===== src/rtl/imem_program_loader_pkg.sv =====
// Shared types and defaults for the instruction-memory program loader.
package imem_program_loader_pkg;

  localparam int unsigned DEF_DATA_W = 8;
  localparam int unsigned DEF_ADDR_W = 8;
  localparam int unsigned DEF_DEPTH  = 256;

  // Starting value of the running XOR checksum
  localparam logic [DEF_DATA_W-1:0] CKSUM_INIT = '0;

  typedef enum logic [2:0] {
    ST_IDLE,
    ST_LEN,
    ST_DATA,
    ST_CHECK,
    ST_DONE,
    ST_ERROR
  } state_t;

  // States in which a frame is being received
  function automatic logic is_busy(input state_t s);
    return (s == ST_LEN) || (s == ST_DATA) || (s == ST_CHECK);
  endfunction

endpackage


===== src/rtl/imem_program_loader_if.sv =====
// Byte-stream input and instruction-memory write bus of the loader.
interface imem_program_loader_if
  import imem_program_loader_pkg::*;
#(
  parameter int unsigned DATA_W = DEF_DATA_W,
  parameter int unsigned ADDR_W = DEF_ADDR_W
);

  logic              s_valid;
  logic [DATA_W-1:0] s_data;
  logic              s_ready;
  logic              wr_en;
  logic [ADDR_W-1:0] wr_addr;
  logic [DATA_W-1:0] wr_data;

  // Stream source that also observes the memory write bus
  modport master (
    output s_valid,
    output s_data,
    input  s_ready,
    input  wr_en,
    input  wr_addr,
    input  wr_data
  );

  // Loader side: consumes the stream and drives the memory write bus
  modport slave (
    input  s_valid,
    input  s_data,
    output s_ready,
    output wr_en,
    output wr_addr,
    output wr_data
  );

endinterface


===== src/rtl/imem_program_loader_write_port.sv =====
// Registered instruction-memory write stage with its address counter.
module imem_program_loader_write_port
  import imem_program_loader_pkg::*;
#(
  parameter int unsigned DATA_W    = DEF_DATA_W,
  parameter int unsigned ADDR_W    = DEF_ADDR_W,
  parameter int unsigned BASE_ADDR = 0
) (
  input  logic              clk,
  input  logic              reset,
  input  logic              clear,
  input  logic              accept,
  input  logic [DATA_W-1:0] data,
  output logic              wr_en,
  output logic [ADDR_W-1:0] wr_addr,
  output logic [DATA_W-1:0] wr_data,
  output logic [ADDR_W:0]   count
);

  localparam int unsigned CNT_W = ADDR_W + 1;

  // One write pulse per accepted byte; address is base plus bytes already written
  always_ff @(posedge clk or posedge reset) begin
    if (reset) begin
      wr_en   <= 1'b0;
      wr_addr <= ADDR_W'(BASE_ADDR);
      wr_data <= '0;
      count   <= '0;
    end else begin
      wr_en <= accept;
      if (accept) begin
        wr_addr <= ADDR_W'(BASE_ADDR) + count[ADDR_W-1:0];
        wr_data <= data;
      end
      if (clear) begin
        count <= '0;
      end else if (accept) begin
        count <= count + CNT_W'(1);
      end
    end
  end

endmodule


===== src/rtl/imem_program_loader.sv =====
// Loads a framed program (length, bytes, XOR checksum) into instruction
// memory and holds the processor in reset until the load is verified.
module imem_program_loader
  import imem_program_loader_pkg::*;
#(
  parameter int unsigned DATA_W    = DEF_DATA_W,
  parameter int unsigned ADDR_W    = DEF_ADDR_W,
  parameter int unsigned DEPTH     = DEF_DEPTH,
  parameter int unsigned BASE_ADDR = 0
) (
  input  logic                  clk,
  input  logic                  reset,
  input  logic                  start,
  imem_program_loader_if.slave  bus,
  output logic                  cpu_reset,
  output logic                  busy,
  output logic                  done,
  output logic                  error,
  output logic [ADDR_W:0]       loaded_count
);

  // Wide enough to compare any length byte against DEPTH without truncation
  localparam int unsigned LEN_W = DATA_W + ADDR_W + 2;

  state_t            state;
  state_t            state_next;
  logic [DATA_W-1:0] remaining;
  logic [DATA_W-1:0] remaining_next;
  logic [DATA_W-1:0] acc;
  logic [DATA_W-1:0] acc_next;
  logic              xfer_c;
  logic              clear_c;
  logic              accept_c;

  assign xfer_c = bus.s_valid & bus.s_ready;

  // Next-state, length counter and checksum update
  always_comb begin
    state_next     = state;
    remaining_next = remaining;
    acc_next       = acc;
    clear_c        = 1'b0;
    accept_c       = 1'b0;
    case (state)
      ST_IDLE, ST_DONE, ST_ERROR: begin
        if (start) begin
          state_next = ST_LEN;
          clear_c    = 1'b1;
          acc_next   = DATA_W'(CKSUM_INIT);
        end
      end
      ST_LEN: begin
        if (xfer_c) begin
          remaining_next = bus.s_data;
          if ((bus.s_data == '0) || (LEN_W'(bus.s_data) > LEN_W'(DEPTH))) begin
            state_next = ST_ERROR;
          end else begin
            state_next = ST_DATA;
          end
        end
      end
      ST_DATA: begin
        if (xfer_c) begin
          accept_c       = 1'b1;
          acc_next       = acc ^ bus.s_data;
          remaining_next = remaining - DATA_W'(1);
          if (remaining == DATA_W'(1)) begin
            state_next = ST_CHECK;
          end
        end
      end
      ST_CHECK: begin
        if (xfer_c) begin
          state_next = (bus.s_data == acc) ? ST_DONE : ST_ERROR;
        end
      end
      default: state_next = ST_IDLE;
    endcase
  end

  // State register; status outputs are registered from the next state
  always_ff @(posedge clk or posedge reset) begin
    if (reset) begin
      state       <= ST_IDLE;
      remaining   <= '0;
      acc         <= DATA_W'(CKSUM_INIT);
      bus.s_ready <= 1'b0;
      busy        <= 1'b0;
      cpu_reset   <= 1'b1;
      done        <= 1'b0;
      error       <= 1'b0;
    end else begin
      state       <= state_next;
      remaining   <= remaining_next;
      acc         <= acc_next;
      bus.s_ready <= is_busy(state_next);
      busy        <= is_busy(state_next);
      cpu_reset   <= (state_next != ST_DONE);
      done        <= (state_next == ST_DONE);
      error       <= (state_next == ST_ERROR);
    end
  end

  imem_program_loader_write_port #(
    .DATA_W    (DATA_W),
    .ADDR_W    (ADDR_W),
    .BASE_ADDR (BASE_ADDR)
  ) u_write_port (
    .clk     (clk),
    .reset   (reset),
    .clear   (clear_c),
    .accept  (accept_c),
    .data    (bus.s_data),
    .wr_en   (bus.wr_en),
    .wr_addr (bus.wr_addr),
    .wr_data (bus.wr_data),
    .count   (loaded_count)
  );

endmodule


===== src/flat_wrapper.sv =====
// flat-port wrapper written by rule: the top's interface ports become plain ports
module imem_program_loader_flat import imem_program_loader_pkg::*;
#(
  parameter int unsigned DATA_W    = DEF_DATA_W,
  parameter int unsigned ADDR_W    = DEF_ADDR_W,
  parameter int unsigned DEPTH     = DEF_DEPTH,
  parameter int unsigned BASE_ADDR = 0
)
  (clk, reset, start, cpu_reset, busy, done, error, loaded_count, bus_s_valid, bus_s_data, bus_s_ready, bus_wr_en, bus_wr_addr, bus_wr_data);
  imem_program_loader_if #(.DATA_W(DATA_W), .ADDR_W(ADDR_W)) bus_i ();
  input  logic clk;
  input  logic reset;
  input  logic start;
  output logic cpu_reset;
  output logic busy;
  output logic done;
  output logic error;
  output logic [ADDR_W:0] loaded_count;
  input wire logic [$bits(bus_i.s_valid)-1:0] bus_s_valid;
  input wire logic [$bits(bus_i.s_data)-1:0] bus_s_data;
  output wire logic [$bits(bus_i.s_ready)-1:0] bus_s_ready;
  output wire logic [$bits(bus_i.wr_en)-1:0] bus_wr_en;
  output wire logic [$bits(bus_i.wr_addr)-1:0] bus_wr_addr;
  output wire logic [$bits(bus_i.wr_data)-1:0] bus_wr_data;
  assign bus_i.s_valid = bus_s_valid;
  assign bus_i.s_data = bus_s_data;
  assign bus_s_ready = bus_i.s_ready;
  assign bus_wr_en = bus_i.wr_en;
  assign bus_wr_addr = bus_i.wr_addr;
  assign bus_wr_data = bus_i.wr_data;
  imem_program_loader #(.DATA_W(DATA_W), .ADDR_W(ADDR_W), .DEPTH(DEPTH), .BASE_ADDR(BASE_ADDR)) u_core (.clk(clk), .reset(reset), .start(start), .bus(bus_i), .cpu_reset(cpu_reset), .busy(busy), .done(done), .error(error), .loaded_count(loaded_count));
endmodule

===== config.mk =====
export PLATFORM = ihp-sg13g2
export DESIGN_NAME = imem_program_loader_flat
export DESIGN_NICKNAME = d
export VERILOG_FILES = /design/src/rtl/imem_program_loader_pkg.sv /design/src/rtl/imem_program_loader_if.sv /design/src/rtl/imem_program_loader_write_port.sv /design/src/rtl/imem_program_loader.sv /design/src/flat_wrapper.sv
export SDC_FILE = /design/constraint.sdc
export NUM_CORES = 1
export LEC_CHECK = 0
export BUFFER_PORTS_ARGS = -buffer_cell sg13g2_buf_4
export CAP_MARGIN = 20
export CORE_MARGIN = 35
export CORE_UTILIZATION = 61
export CTS_CLUSTER_DIAMETER = 200
export DETAILED_ROUTE_END_ITERATION = 12
export PLACE_DENSITY_LB_ADDON = 0.25
export SYNTH_ARGS = -nofsm -noshare
export SYNTH_HDL_FRONTEND = slang
export SYNTH_HIERARCHICAL = 1
export SYNTH_SLANG_ARGS = --single-unit

===== constraint.sdc =====
create_clock -name clk -period 4.25 [get_ports clk]
set_clock_uncertainty 0.2 [all_clocks]
set_input_delay 0.425 -clock clk [delete_from_list [all_inputs] [get_ports clk]]
set_output_delay 0.425 -clock clk [all_outputs]
set_load 0.03 [all_outputs]

==> metrics.md, run 1 <==
| Metric | Value |
|---|---|
| Status | `completed` |
| TritonCTS clock tree | `done` |
| Syn Area/Cell | `18.6 sq um` |
| Commonest non-fill, non-tap cell in the layout | `buf_4` |
| Starting Density | `roughly two thirds` |
| First-pass GRT wire length | `13.0 mm` |
| Inserted Clock Buffers | `9` |
| Hold Crit Class | `flip-flop to flip-flop` |
| Tapcells | `0` |
| Worst Hold Launch | `u_core/remaining[7]` |
| Netlist cell types | `31` |
| GRT Util Overall | `around 4.7%` |
| Iteration-0 DRC Markers | `98` |
| FF-to-FF Start | `u_core/state[2]` |
| Mapped Area | `between 0.004 and 0.005 sq mm` |
| Switch Pwr | `between 0.4 and 0.5 mW` |
| Max_cap viols | `0` |
| Leak | `127 nW` |
| Peak VDD IR | `2.53 mV` |
| Most frequent cells in the layout | `51 x buf_4, 49 x dfrbpq_1, 24 x a21oi_1` |
| ANT cells | `0` |
| Compound-cell area share of the yosys netlist | `11.3%` |
| Comb pwr share | `between 30 and 40%` |
| WHS | `0.106 ns` |
| Wire per inst | `about 28 microns` |
| Slowest CP cell | `dfrbpq_1` |
| Setup bufs post-CTS | `0` |
| Vias in the first global route | `1954` |
| Wl on Metal2 | `between 4 and 5 mm` |
| Post-DRT Antenna Nets | `0` |
| Dpl ws | `~2.2 ns` |
| Syn_nets | `between 200 and 300` |
| Simple-Gate Fraction of Synth Area | `roughly a fifth` |
| Pwr/cell area | `approximately 300 mW/mm^2` |
| Pin count of the biggest net entering global routing | `9` |
| Critical Path Max Stage Delay | `0.25 ns` |
| CP endpoint kind | `flip-flop` |
| R2R setup slack | `2.24 ns` |
| Seq pwr share | `between 50% and 60%` |
| Routed Metal4 length | `111 microns` |
| DR DRC count | `0` |
| Die ar. | `approximately 0.024 sq mm` |
| Die boundary width | `approximately 160 microns` |
| Routed WL | `approximately 8.6 mm` |
| Synth Register Bits | `49` |
| Critical path launch point type | `flip-flop` |
| Final setup viols | `0` |
| Vias post-DR | `between 1500 and 2000` |
| # port buffers | `42` |
| Worst Setup SP | `u_core/state[2]` |
| H-tree lvl count | `3` |
| Max transition margin | `between 80% and 90%` |
| Register area share after synthesis | `approximately 53%` |
| Cell count after synthesis | `between 200 and 250` |
| Clk Latency, worst-skew pair | `roughly 0.23 ns` |
| Power share of the clock group | `a little under an eighth` |
| GP Congestion | `0.520` |
| Hold Fails Final Rpt | `0` |
| Slew Viols, Final | `0` |
| CTS Hold Bufs | `0` |
| Switching share of total power | `28.1%` |
| DR vias/cell | `~6.4` |
| Ports | `43` |
| Largest family of logic cells by synthesized area | `simple AND/OR/NAND/NOR gates` |
| P_int | `roughly 1.1 mW` |
| Max-fanout violation count | `0` |
| Chip Height | `156 microns` |
| CP Max Fanout | `8` |
| Share of cells above drive strength 1 | `between 10% and 20%` |
| F_max | `between 400 and 500 MHz` |
| Grt total ovfl | `0` |
| Core area | `roughly 0.0068 sq mm` |
| Sink Count | `49` |
| Antenna violations before repair | `0` |
| Area Growth Syn to Fin | `17.4%` |
| Critical path's most frequent cell | `buf_1` |
| Critical Path RT | `about 4.2 ns` |
| CTS resizes | `0` |
| Critical path class | `flip-flop to flip-flop` |
| CTS root buffer | `buf_4` |
| Worst path cell trace | `nor2_1 > nand2_1 > nor2_1 > buf_1 > buf_1 > buf_1 > nor2_2 > a21o_1` |
| XOR/XNOR share of the synthesized area | `roughly 4.2%` |
| Crit share post-route | `47.2%` |
| Metal3 wire length | `between 4 and 5 mm` |
| Setup TNS | `0 ns` |
| Cell Rows | `21` |
| Clock Path Buffers | `2` |
| PnR worst setup slack | `about 2.2 ns` |
| Clock transition at path regs | `0.05 ns` |
| Fin crit period | `approximately 2.0 ns` |
| RSZ-0062 raised after global routing | `no` |
| Ys Warns | `5` |
| Multiplexer share of the synthesized area | `between 7 and 8%` |
| Crit path arrival time | `roughly 1.9 ns` |
| Worst Tran Pin Value | `0.297 ns` |
| DR pass1 iterations | `4` |
| Final net count | `between 300 and 400` |
| DP HPWL | `~7 mm` |
synthesized netlist by cell type:
cell type / number / share of area [%]
nand3b_1: 11 / 3.1
a22oi_1: 1 / 0.24
nor2_1: 14 / 2.3
inv_1: 10 / 1.2
buf_2: 3 / 0.60
nor4_1: 2 / 0.48
and4_1: 1 / 0.32
or3_1: 1 / 0.28
buf_1: 2 / 0.32
dfrbpq_1: 49 / 53
xnor2_1: 3 / 0.97
o21ai_1: 17 / 3.4
a21oi_1: 24 / 4.8
xor2_1: 10 / 3.2
a21o_1: 10 / 2.8
nand2_2: 1 / 0.24
or2_1: 1 / 0.20
nor2b_2: 1 / 0.28
nand2_1: 13 / 2.1
nor3_2: 3 / 1.1
nor4_2: 3 / 1.4
buf_8: 1 / 0.52
buf_4: 4 / 1.3
nand3_1: 7 / 1.4
nand2b_1: 11 / 2.2
nand4_1: 4 / 0.97
and2_1: 6 / 1.2
nor3_1: 4 / 0.81
nor2_2: 1 / 0.24
nor2b_1: 5 / 1.0
mux2_1: 19 / 7.6
power groups by stage:
| stage | logic, mW | clock network, mW | registers, mW |
|---|---|---|---|
| detailed placement | 0.475 | 0 | 0.905 |
| floorplan | 0.281 | 0 | 0.940 |
| global route | 0.512 | 0.203 | 0.910 |
| CTS | 0.476 | 0.188 | 0.898 |
| global placement | 0.461 | 0 | 0.904 |
| finish | 0.472 | 0.185 | 0.898 |
state kept, by name, summed over array words and instances (netlist names):
register / cells
u_core/acc: 8
u_core/busy: 1
u_core/cpu_reset: 1
u_core/done: 1
u_core/error: 1
u_core/remaining: 8
u_core/state: 3
u_core/u_write_port/count: 9
u_core/u_write_port/wr_addr: 8
u_core/u_write_port/wr_data: 8
u_core/u_write_port/wr_en: 1
routing by layer:
layer | vias to the layer above | global-route usage [%] | share of wire (%)
Metal4 | 2 | 0 | 1.3
Metal3 | 47 | 8.00 | 47
Metal1 | 1005 | - | -
Metal2 | 918 | 11.2 | 52
Metal5 | - | 0 | 0.058
final cells by class:
class,instances,area (sq um)
clock buffers,9,131
clock inverters,7,38.1
fillers,284,1490
inverters,10,54.4
multi-input cells,173,1930
flip-flops and latches,49,2400
repair buffers,60,740
worst max-delay path, delay by kind of cell, from the launching register on:
| kind | cells | cell delay (ns) |
|---|---|---|
| buffers and inverters | 3 | 0.68 |
| DFF | 1 | 0.25 |
| and+or+nand+nor | 4 | 0.63 |
| AOI/OAI and AO/OA | 1 | 0.14 |
cells by family after synthesis:
group                  count (synthesis)
AND/OR/NAND/NOR                       89
AO/OA/AOI/OAI                         52
flip-flops                            49
buffers and inverters                 20
multiplexers                          19
XOR/XNOR                              13
stage by stage:
step | utilization, % | instance area, sq um | instances | total power [mW]
after CTS | 78.0 | 5290 | 308 | 1.56
after global routing | 78.0 | 5290 | 308 | 1.63
after detailed placement | 75.5 | 5120 | 292 | 1.38
after floorplan | - | 4510 | 242 | 1.22
final | 78.0 | 5290 | 308 | 1.56
after global placement | 75.5 | 5120 | 292 | 1.36
path summary, 6_finish.rpt:
kind / endpoint / cells past startpoint
worst min register to register: u_core/remaining[7] / 2
worst min-delay path: u_core/remaining[7] / 2
max in group asynchronous: u_core/u_write_port/wr_addr[6] / 4
worst max register to register: u_core/acc[4] / 8
worst max-delay path: u_core/acc[4] / 8
min in group asynchronous: u_core/done / 2
Power figures use the tool's default switching activity.
==> inputs of run 2 (changes only) <==
ABC_AREA = 1   (was unset)
CORE_UTILIZATION = 56   (was 61)
clock period = 2.1 ns   (was 4.25 ns; I/O delays follow)
==> run 2 against run 1 <==
Against the previous run: worst hold slack got worse by 0.0039 ns; utilization fell by 5.8 points; via count fell by 3.0%; non-clock buffer count rose by 4; critical endpoint is now u_core/u_write_port/wr_data[0].
==> metrics.md, run 2 <==
| Metric | Value |
|---|---|
| Pwr/cell area | `609 mW/mm^2 (was 294 mW/mm^2)` |
| CTS root buffer | `buf_4 (unchanged)` |
| Worst Setup SP | `u_core/state[1] (was u_core/state[2])` |
| Ports | `43 (unchanged)` |
| Slew Viols, Final | `0 (unchanged)` |
| Metal2 usage | `11.2% (about the same)` |
| Global route hottest layer | `Metal2 (unchanged)` |
| Top reg by flops | `u_core/u_write_port/count (unchanged)` |
| GP Congestion | `0.530 (was 0.520)` |
| Chip Height | `158 microns (was 156 microns)` |
| Vias post-DR | `1912 (was 1972)` |
| Fill cell count | `314 (was 284)` |
| RSZ-0062 raised after global routing | `no (unchanged)` |
| Tapcells | `0 (unchanged)` |
| # port buffers | `42 (unchanged)` |
| Crit path capture | `u_core/u_write_port/wr_data[0] (was u_core/acc[4])` |
| Die ar. | `0.0250 sq mm (was 0.0243 sq mm)` |
| Critical path class | `flip-flop to flip-flop (unchanged)` |
| ANT cells | `0 (unchanged)` |
| Netlist cell types | `26 (was 31)` |
| R2R setup slack | `0.45 ns (was 2.24 ns)` |
| Iteration-0 DRC Markers | `118 (was 98)` |
| TritonCTS clock tree | `done (unchanged)` |
| Hold Crit Class | `flip-flop to flip-flop (unchanged)` |
| Leak | `167 nW (was 127 nW)` |
| DR vias/cell | `5.72 (was 6.40)` |
| Post-synth top cells | `49 x dfrbpq_1, 36 x nor2_1, 35 x nand2_1 (was 49 x dfrbpq_1, 24 x a21oi_1, 19 x mux2_1)` |
| Most frequent cell after synthesis | `dfrbpq_1 (unchanged)` |
| Largest area contributor in the netlist | `dfrbpq_1 (unchanged)` |
| FF-to-FF Start | `u_core/state[1] (was u_core/state[2])` |
| Syn_nets | `272 (was 254)` |
| Worst Tran Pin Value | `0.233 ns (was 0.297 ns)` |
| Ys Warns | `5 (unchanged)` |
| Hold Fails Final Rpt | `0 (unchanged)` |
| Core area | `0.00730 sq mm (was 0.00678 sq mm)` |
| Max-fanout violation count | `0 (unchanged)` |
| Share of cells above drive strength 1 | `20.4% (was 19.5%)` |
| Metal4 Usage GRT | `0.0905% (was 0%)` |
| Final setup viols | `0 (unchanged)` |
| Die boundary width | `158 microns (was 156 microns)` |
| Antenna violations before repair | `0 (unchanged)` |
| FF-to-FF End | `u_core/u_write_port/wr_data[0] (was u_core/acc[4])` |
| Area Growth Syn to Fin | `21.7% (was 17.4%)` |
| Mapped Area | `0.00433 sq mm (was 0.00451 sq mm)` |
| Register area share after synthesis | `55.4% (was 53.3%)` |
| Max reg flops | `9 (unchanged)` |
| Crit share post-route | `78.5% (was 47.2%)` |
| Peak VDD IR | `6.79 mV (was 2.53 mV)` |
| Final net count | `341 (was 315)` |
| Grt total ovfl | `0 (unchanged)` |
| Sink Count | `49 (unchanged)` |
| DR pass1 iterations | `4 (unchanged)` |
| Pin count of the biggest net entering global routing | `9 (unchanged)` |
| Worst Hold Launch | `u_core/u_write_port/wr_addr[5] (was u_core/remaining[7])` |
| Clock transition at path regs | `0.05 ns (about the same)` |
| Tot Pwr | `3.21 mW (was 1.56 mW)` |
| CP endpoint kind | `flip-flop (unchanged)` |
| Synth Flop Type | `dfrbpq_1 (unchanged)` |
| Clk Latency, worst-skew pair | `0.23 ns (about the same)` |
| Syn Area/Cell | `16.7 sq um (was 18.6 sq um)` |
| DP HPWL | `6.59 mm (was 6.80 mm)` |
| First-pass GRT wire length | `12.6 mm (was 13.0 mm)` |
| Worst Hold Depth | `2 (unchanged)` |
| Fin crit period | `1.65 ns (was 2.01 ns)` |
| Vias in the first global route | `1971 (was 1954)` |
| Inserted Clock Buffers | `9 (unchanged)` |
| Synth Register Bits | `49 (unchanged)` |
| Max_cap viols | `0 (unchanged)` |
| H-tree lvl count | `3 (unchanged)` |
| Worst r2r path cells | `7 (was 8)` |
| Most frequent cells in the layout | `51 x buf_4, 49 x dfrbpq_1, 36 x nor2_1 (was 51 x buf_4, 49 x dfrbpq_1, 24 x a21oi_1)` |
| Setup bufs post-CTS | `0 (unchanged)` |
| Clock Path Buffers | `2 (unchanged)` |
| Commonest non-fill, non-tap cell in the layout | `buf_4 (unchanged)` |
| Metal3 Use GR | `7.50% (was 8.00%)` |
| Setup TNS | `0 ns (unchanged)` |
| Crit path arrival time | `1.56 ns (was 1.92 ns)` |
| Wire per inst | `24.7 microns (was 27.9 microns)` |
| Cell count after synthesis | `260 (was 242)` |
| Post-synth top area share | `55.4% (was 53.3%)` |
| F_max | `607 MHz (was 499 MHz)` |
| Max transition margin | `90.7% (was 88.1%)` |
| Critical Path RT | `2.01 ns (was 4.16 ns)` |
| Status | `completed (unchanged)` |
| Starting Density | `59.3% (was 66.5%)` |
| Largest cells by area after synthesis | `dfrbpq_1 55%, nor2_1 6.0%, nand2_1 5.9% (was dfrbpq_1 53%, mux2_1 7.6%, a21oi_1 4.8%)` |
| PnR worst setup slack | `0.452 ns (was 2.24 ns)` |
| Routed WL | `8.25 mm (was 8.60 mm)` |
| Post-DRT Antenna Nets | `0 (unchanged)` |
| CP Max Fanout | `8 (unchanged)` |
| Dpl ws | `0.466 ns (was 2.21 ns)` |
| Cell Rows | `22 (was 21)` |
| DR DRC count | `0 (unchanged)` |
| Critical path launch point type | `flip-flop (unchanged)` |
| GRT Util Overall | `4.60% (was 4.73%)` |
==> run 2: where the power goes <==
part	total (mW)	switching, mW	internal [mW]
Combinational	0.998	0.554	0.444
Sequential	1.84	0.139	1.70
Clock	0.375	0.207	0.168
Total	3.21	0.900	2.31
==> run 2: area by class of cell <==
| type | instances | area, sq um | share of cell area, % |
|---|---|---|---|
| repair buffers | 64 | 842 | 16.0 |
| multi-input cells | 175 | 1690 | 32.1 |
| clock buffers | 9 | 131 | 2.48 |
| flip-flops and latches | 49 | 2400 | 45.5 |
| inverters | 30 | 172 | 3.27 |
| clock inverters | 7 | 38.1 | 0.722 |
==> run 2: cells by family (layout without fill, tap and decap cells) <==
logic type	Yosys count	count (layout)	share of synthesized area (%)
buffers and inverters	36	110	5.61
multiplexers	12	12	5.06
flip-flops	49	49	55.4
AO/OA/AOI/OAI	31	31	6.49
XOR/XNOR	8	8	2.68
AND/OR/NAND/NOR	124	124	24.8
==> run 2: worst min path at each step <==
stage	endpoint
final	u_core/u_write_port/wr_addr[5]
after global placement	u_core/remaining[2]
after floorplan	u_core/remaining[2]
after detailed placement	u_core/u_write_port/wr_addr[5]
after CTS	u_core/u_write_port/wr_data[5]
after global routing	u_core/state[2]
==> run 2: what timing repair did <==
action                                 4_1_cts  5_1_grt
resized for setup                            0        0
endpoints found under the hold margin       10        0
hold buffers                                 8        0
==> run 2: critical path, stage by stage, from the launching register on <==
cell	delay [ns]
dfrbpq_1	0.24
inv_2	0.07
nor3_2	0.18
nand2b_2	0.12
inv_1	0.10
buf_1	0.18
buf_1	0.24
mux2_1	0.21
==> run 2: per-stage QoR <==
| step | hold slack (ns) | utilization (%) | instance area (sq um) | std cells |
|---|---|---|---|---|
| after floorplan | 0.0786 | - | 4330 | 260 |
| after global placement | 0.0925 | 68.1 | 4980 | 310 |
| after detailed placement | 0.0922 | 68.1 | 4980 | 310 |
| after CTS | 0.0993 | 72.2 | 5270 | 334 |
| after global routing | 0.105 | 72.2 | 5270 | 334 |
| final | 0.103 | 72.2 | 5270 | 334 |
==> run 2: metal layers <==
layer   routed length [microns]  vias up
Metal5                        0        -
Metal4                      204        0
Metal3                     3730       33
Metal2                     4310      858
Metal1                        -     1021
==> inputs of run 3 (changes only) <==
ABC_AREA = 0   (was 1)
CORE_UTILIZATION = 51   (was 56)
clock period = 1.5 ns   (was 2.1 ns; I/O delays follow)
==> run 3 against run 2 <==
Against the previous run: die area is 7.8% higher; global-route usage hardly changed; clock power is 39% higher; sequential cell count stayed put; utilization is 6.8 points lower; combinational power is 42% higher; via count is 3.2% higher; non-clock buffer count is 16 higher; sequential power is 38% higher; sequential share of layout area is 2.3 points lower; critical path depth stayed put; largest power group unchanged; routed wire length is 5.7% higher.
==> metrics.md, run 3 (synthesis gave the netlist of run 1 again) <==
| Metric | Value |
|---|---|
| Tot Pwr | `4.47 mW (was 3.21 mW)` |
| Max transition margin | `89.5% (was 90.7%)` |
| Worst path cell trace | `dlygate4sd3_1 > buf_4 > xor2_1 > nor4_1 > a21oi_1 > nor3_2 > and2_1 (was inv_2 > nor3_2 > nand2b_2 > inv_1 > buf_1 > buf_1 > mux2_1)` |
| Share of cells above drive strength 1 | `19.8% (was 20.4%)` |
| Leak | `219 nW (was 167 nW)` |
| Cell Rows | `24 (was 22)` |
| Die ar. | `0.0269 sq mm (was 0.0250 sq mm)` |
| Critical path class | `input port to flip-flop (was flip-flop to flip-flop)` |
| ANT cells | `0 (unchanged)` |
| GP Congestion | `0.501 (was 0.530)` |
| Commonest non-fill, non-tap cell in the layout | `buf_4 (unchanged)` |
| Core area | `0.00849 sq mm (was 0.00730 sq mm)` |
| TritonCTS clock tree | `done (unchanged)` |
| Starting Density | `53.1% (was 59.3%)` |
| Power share of the clock group | `11.7% (about the same)` |
| Wire per inst | `26.6 microns (was 24.7 microns)` |
| Family with the most delay on the worst path | `buffers and inverters (unchanged)` |
| F_max | `approximately 710 MHz` |
| Switching share of total power | `28.0% (about the same)` |
| Final net count | `335 (was 341)` |
| Clock Path Buffers | `2 (unchanged)` |
| Final setup viols | `0 (unchanged)` |
| Iteration-0 DRC Markers | `98 (was 118)` |
| Critical Path Max Stage Delay | `0.37 ns (was 0.24 ns)` |
| DR pass1 iterations | `4 (unchanged)` |
| Die boundary width | `164 microns (was 158 microns)` |
| GRT Util Overall | `4.57% (was 4.60%)` |
| Grt total ovfl | `0 (unchanged)` |
| Pin count of the biggest net entering global routing | `9 (unchanged)` |
| Antenna violations before repair | `0 (unchanged)` |
| Max_cap viols | `0 (unchanged)` |
| P_int | `3.22 mW (was 2.31 mW)` |
| # port buffers | `42 (unchanged)` |
| H-tree lvl count | `3 (unchanged)` |
| Routed WL | `8.72 mm (was 8.25 mm)` |
| Clk Latency, worst-skew pair | `0.23 ns (about the same)` |
| Tapcells | `0 (unchanged)` |
| CP endpoint kind | `flip-flop (unchanged)` |
| CTS root buffer | `buf_4 (unchanged)` |
| Peak VDD IR | `5.70 mV (was 6.79 mV)` |
| First-pass GRT wire length | `13.8 mm (was 12.6 mm)` |
| Seq pwr share | `56.5% (was 57.2%)` |
| Critical path launch point type | `input port (was flip-flop)` |
| Sink Count | `49 (unchanged)` |
| Clock transition at path regs | `0.05 ns (about the same)` |
| Post-DRT Antenna Nets | `0 (unchanged)` |
| Area Growth Syn to Fin | `23.2% (was 21.7%)` |
| DP HPWL | `7.00 mm (was 6.59 mm)` |
| Metal3 wire length | `3.93 mm (was 3.73 mm)` |
| Pwr/cell area | `805 mW/mm^2 (was 609 mW/mm^2)` |
| Routed Metal4 length | `111 microns (was 204 microns)` |
| Slowest CP cell | `dlygate4sd3_1 (was dfrbpq_1)` |
| Vias post-DR | `1974 (was 1912)` |
| Top reg by flops | `u_core/u_write_port/count (unchanged)` |
| Wl on Metal2 | `4.68 mm (was 4.31 mm)` |
| Inserted Clock Buffers | `9 (unchanged)` |
| Hold Fails Final Rpt | `0 (unchanged)` |
| RSZ-0062 raised after global routing | `no (unchanged)` |
| Chip Height | `164 microns (was 158 microns)` |
| Vias in the first global route | `2085 (was 1971)` |
| Hold Crit Class | `input port to async pin (was flip-flop to flip-flop)` |
| DR vias/cell | `6.02 (was 5.72)` |
| Fin crit period | `between 1 and 1.5 ns` |
| Crit path arrival time | `1.31 ns (was 1.56 ns)` |
| Critical Path RT | `1.41 ns (was 2.01 ns)` |
| Max reg flops | `9 (unchanged)` |
| CP Max Fanout | `6 (was 8)` |
| Crit share post-route | `~93%` |
| Status | `completed (unchanged)` |
| WP buf/inv | `2 (was 4)` |
| Ports | `43 (unchanged)` |
| Slew Viols, Final | `0 (unchanged)` |
| Comb pwr share | `31.8% (was 31.1%)` |
| Setup TNS | `0 ns (unchanged)` |
| Worst Tran Pin Value | `0.264 ns (was 0.233 ns)` |
| DR DRC count | `0 (unchanged)` |
| Switch Pwr | `1.25 mW (was 0.900 mW)` |
| Most frequent cells in the layout | `51 x buf_4, 49 x dfrbpq_1, 26 x buf_1 (was 51 x buf_4, 49 x dfrbpq_1, 36 x nor2_1)` |
| Max-fanout violation count | `0 (unchanged)` |
run 3: through the flow:
stage / util, % / setup WS, ns / std cells / instance area, sq um / hold slack (ns)
6_report: 65.4 / 0.0983 / 328 / 5550 / 0.0536
5_1_grt: 65.4 / 0.0166 / 328 / 5550 / 0.0430
4_1_cts: 65.1 / 0.0113 / 327 / 5530 / 0.0487
3_5_place_dp: 61.4 / 0.0172 / 302 / 5210 / 0.0917
3_3_place_gp: 61.4 / 0.0816 / 302 / 5210 / 0.0824
2_1_floorplan: - / 0.0743 / 242 / 4510 / 0.0522
run 3: power groups by stage:
stage	registers, mW	clock network (mW)	logic [mW]
floorplan	2.66	0	0.797
global placement	2.54	0	1.39
detailed placement	2.55	0	1.42
CTS	2.53	0.535	1.43
global route	2.56	0.583	1.56
finish	2.53	0.523	1.42
run 3: cell type report:
| cell class | instances | area [sq um] |
|---|---|---|
| fill | 423 | 2940 |
| sequential | 49 | 2400 |
| multi-input combinational | 173 | 1940 |
| timing repair buffer | 80 | 987 |
| clock buffer | 9 | 131 |
| inverter | 10 | 54.4 |
| clock inverter | 7 | 38.1 |
run 3: repair_timing:
action,in CTS,in global routing
setup endpoints to repair,0,18
setup buffers,0,1
hold endpoints to repair,19,0
hold buffers,9,0
resized for setup,0,3
run 3: worst reg2reg max path, stage delays in order, from the launching register on:
cell	delay, ns
dfrbpq_1	0.18
nor2_1	0.10
nand2_1	0.10
nor2_2	0.11
nand4_1	0.11
buf_2	0.11
nor3_1	0.16
mux2_1	0.20
run 3: routing by layer:
metal	vias to the layer above	share of wire [%]	GRT usage [%]
Metal1	1044	-	-
Metal3	32	45	7.46
Metal5	-	0	0
Metal4	0	1.3	0
Metal2	898	54	11.2
run 3: worst paths after layout:
path / from / to / slack, ns / cells after the start
min in group clk: bus_s_valid / u_core/u_write_port/wr_en / 0.07 / 4
setup / recovery: bus_s_data[1] / u_core/cpu_reset / 0.1 / 7
hold / removal: reset / u_core/u_write_port/wr_addr[5] / 0.05 / 2
max in group asynchronous: reset / u_core/busy / 0.75 / 3
hold reg to reg: u_core/remaining[7] / u_core/remaining[7] / 0.11 / 2
setup reg to reg: u_core/state[0] / u_core/u_write_port/count[7] / 0.11 / 7
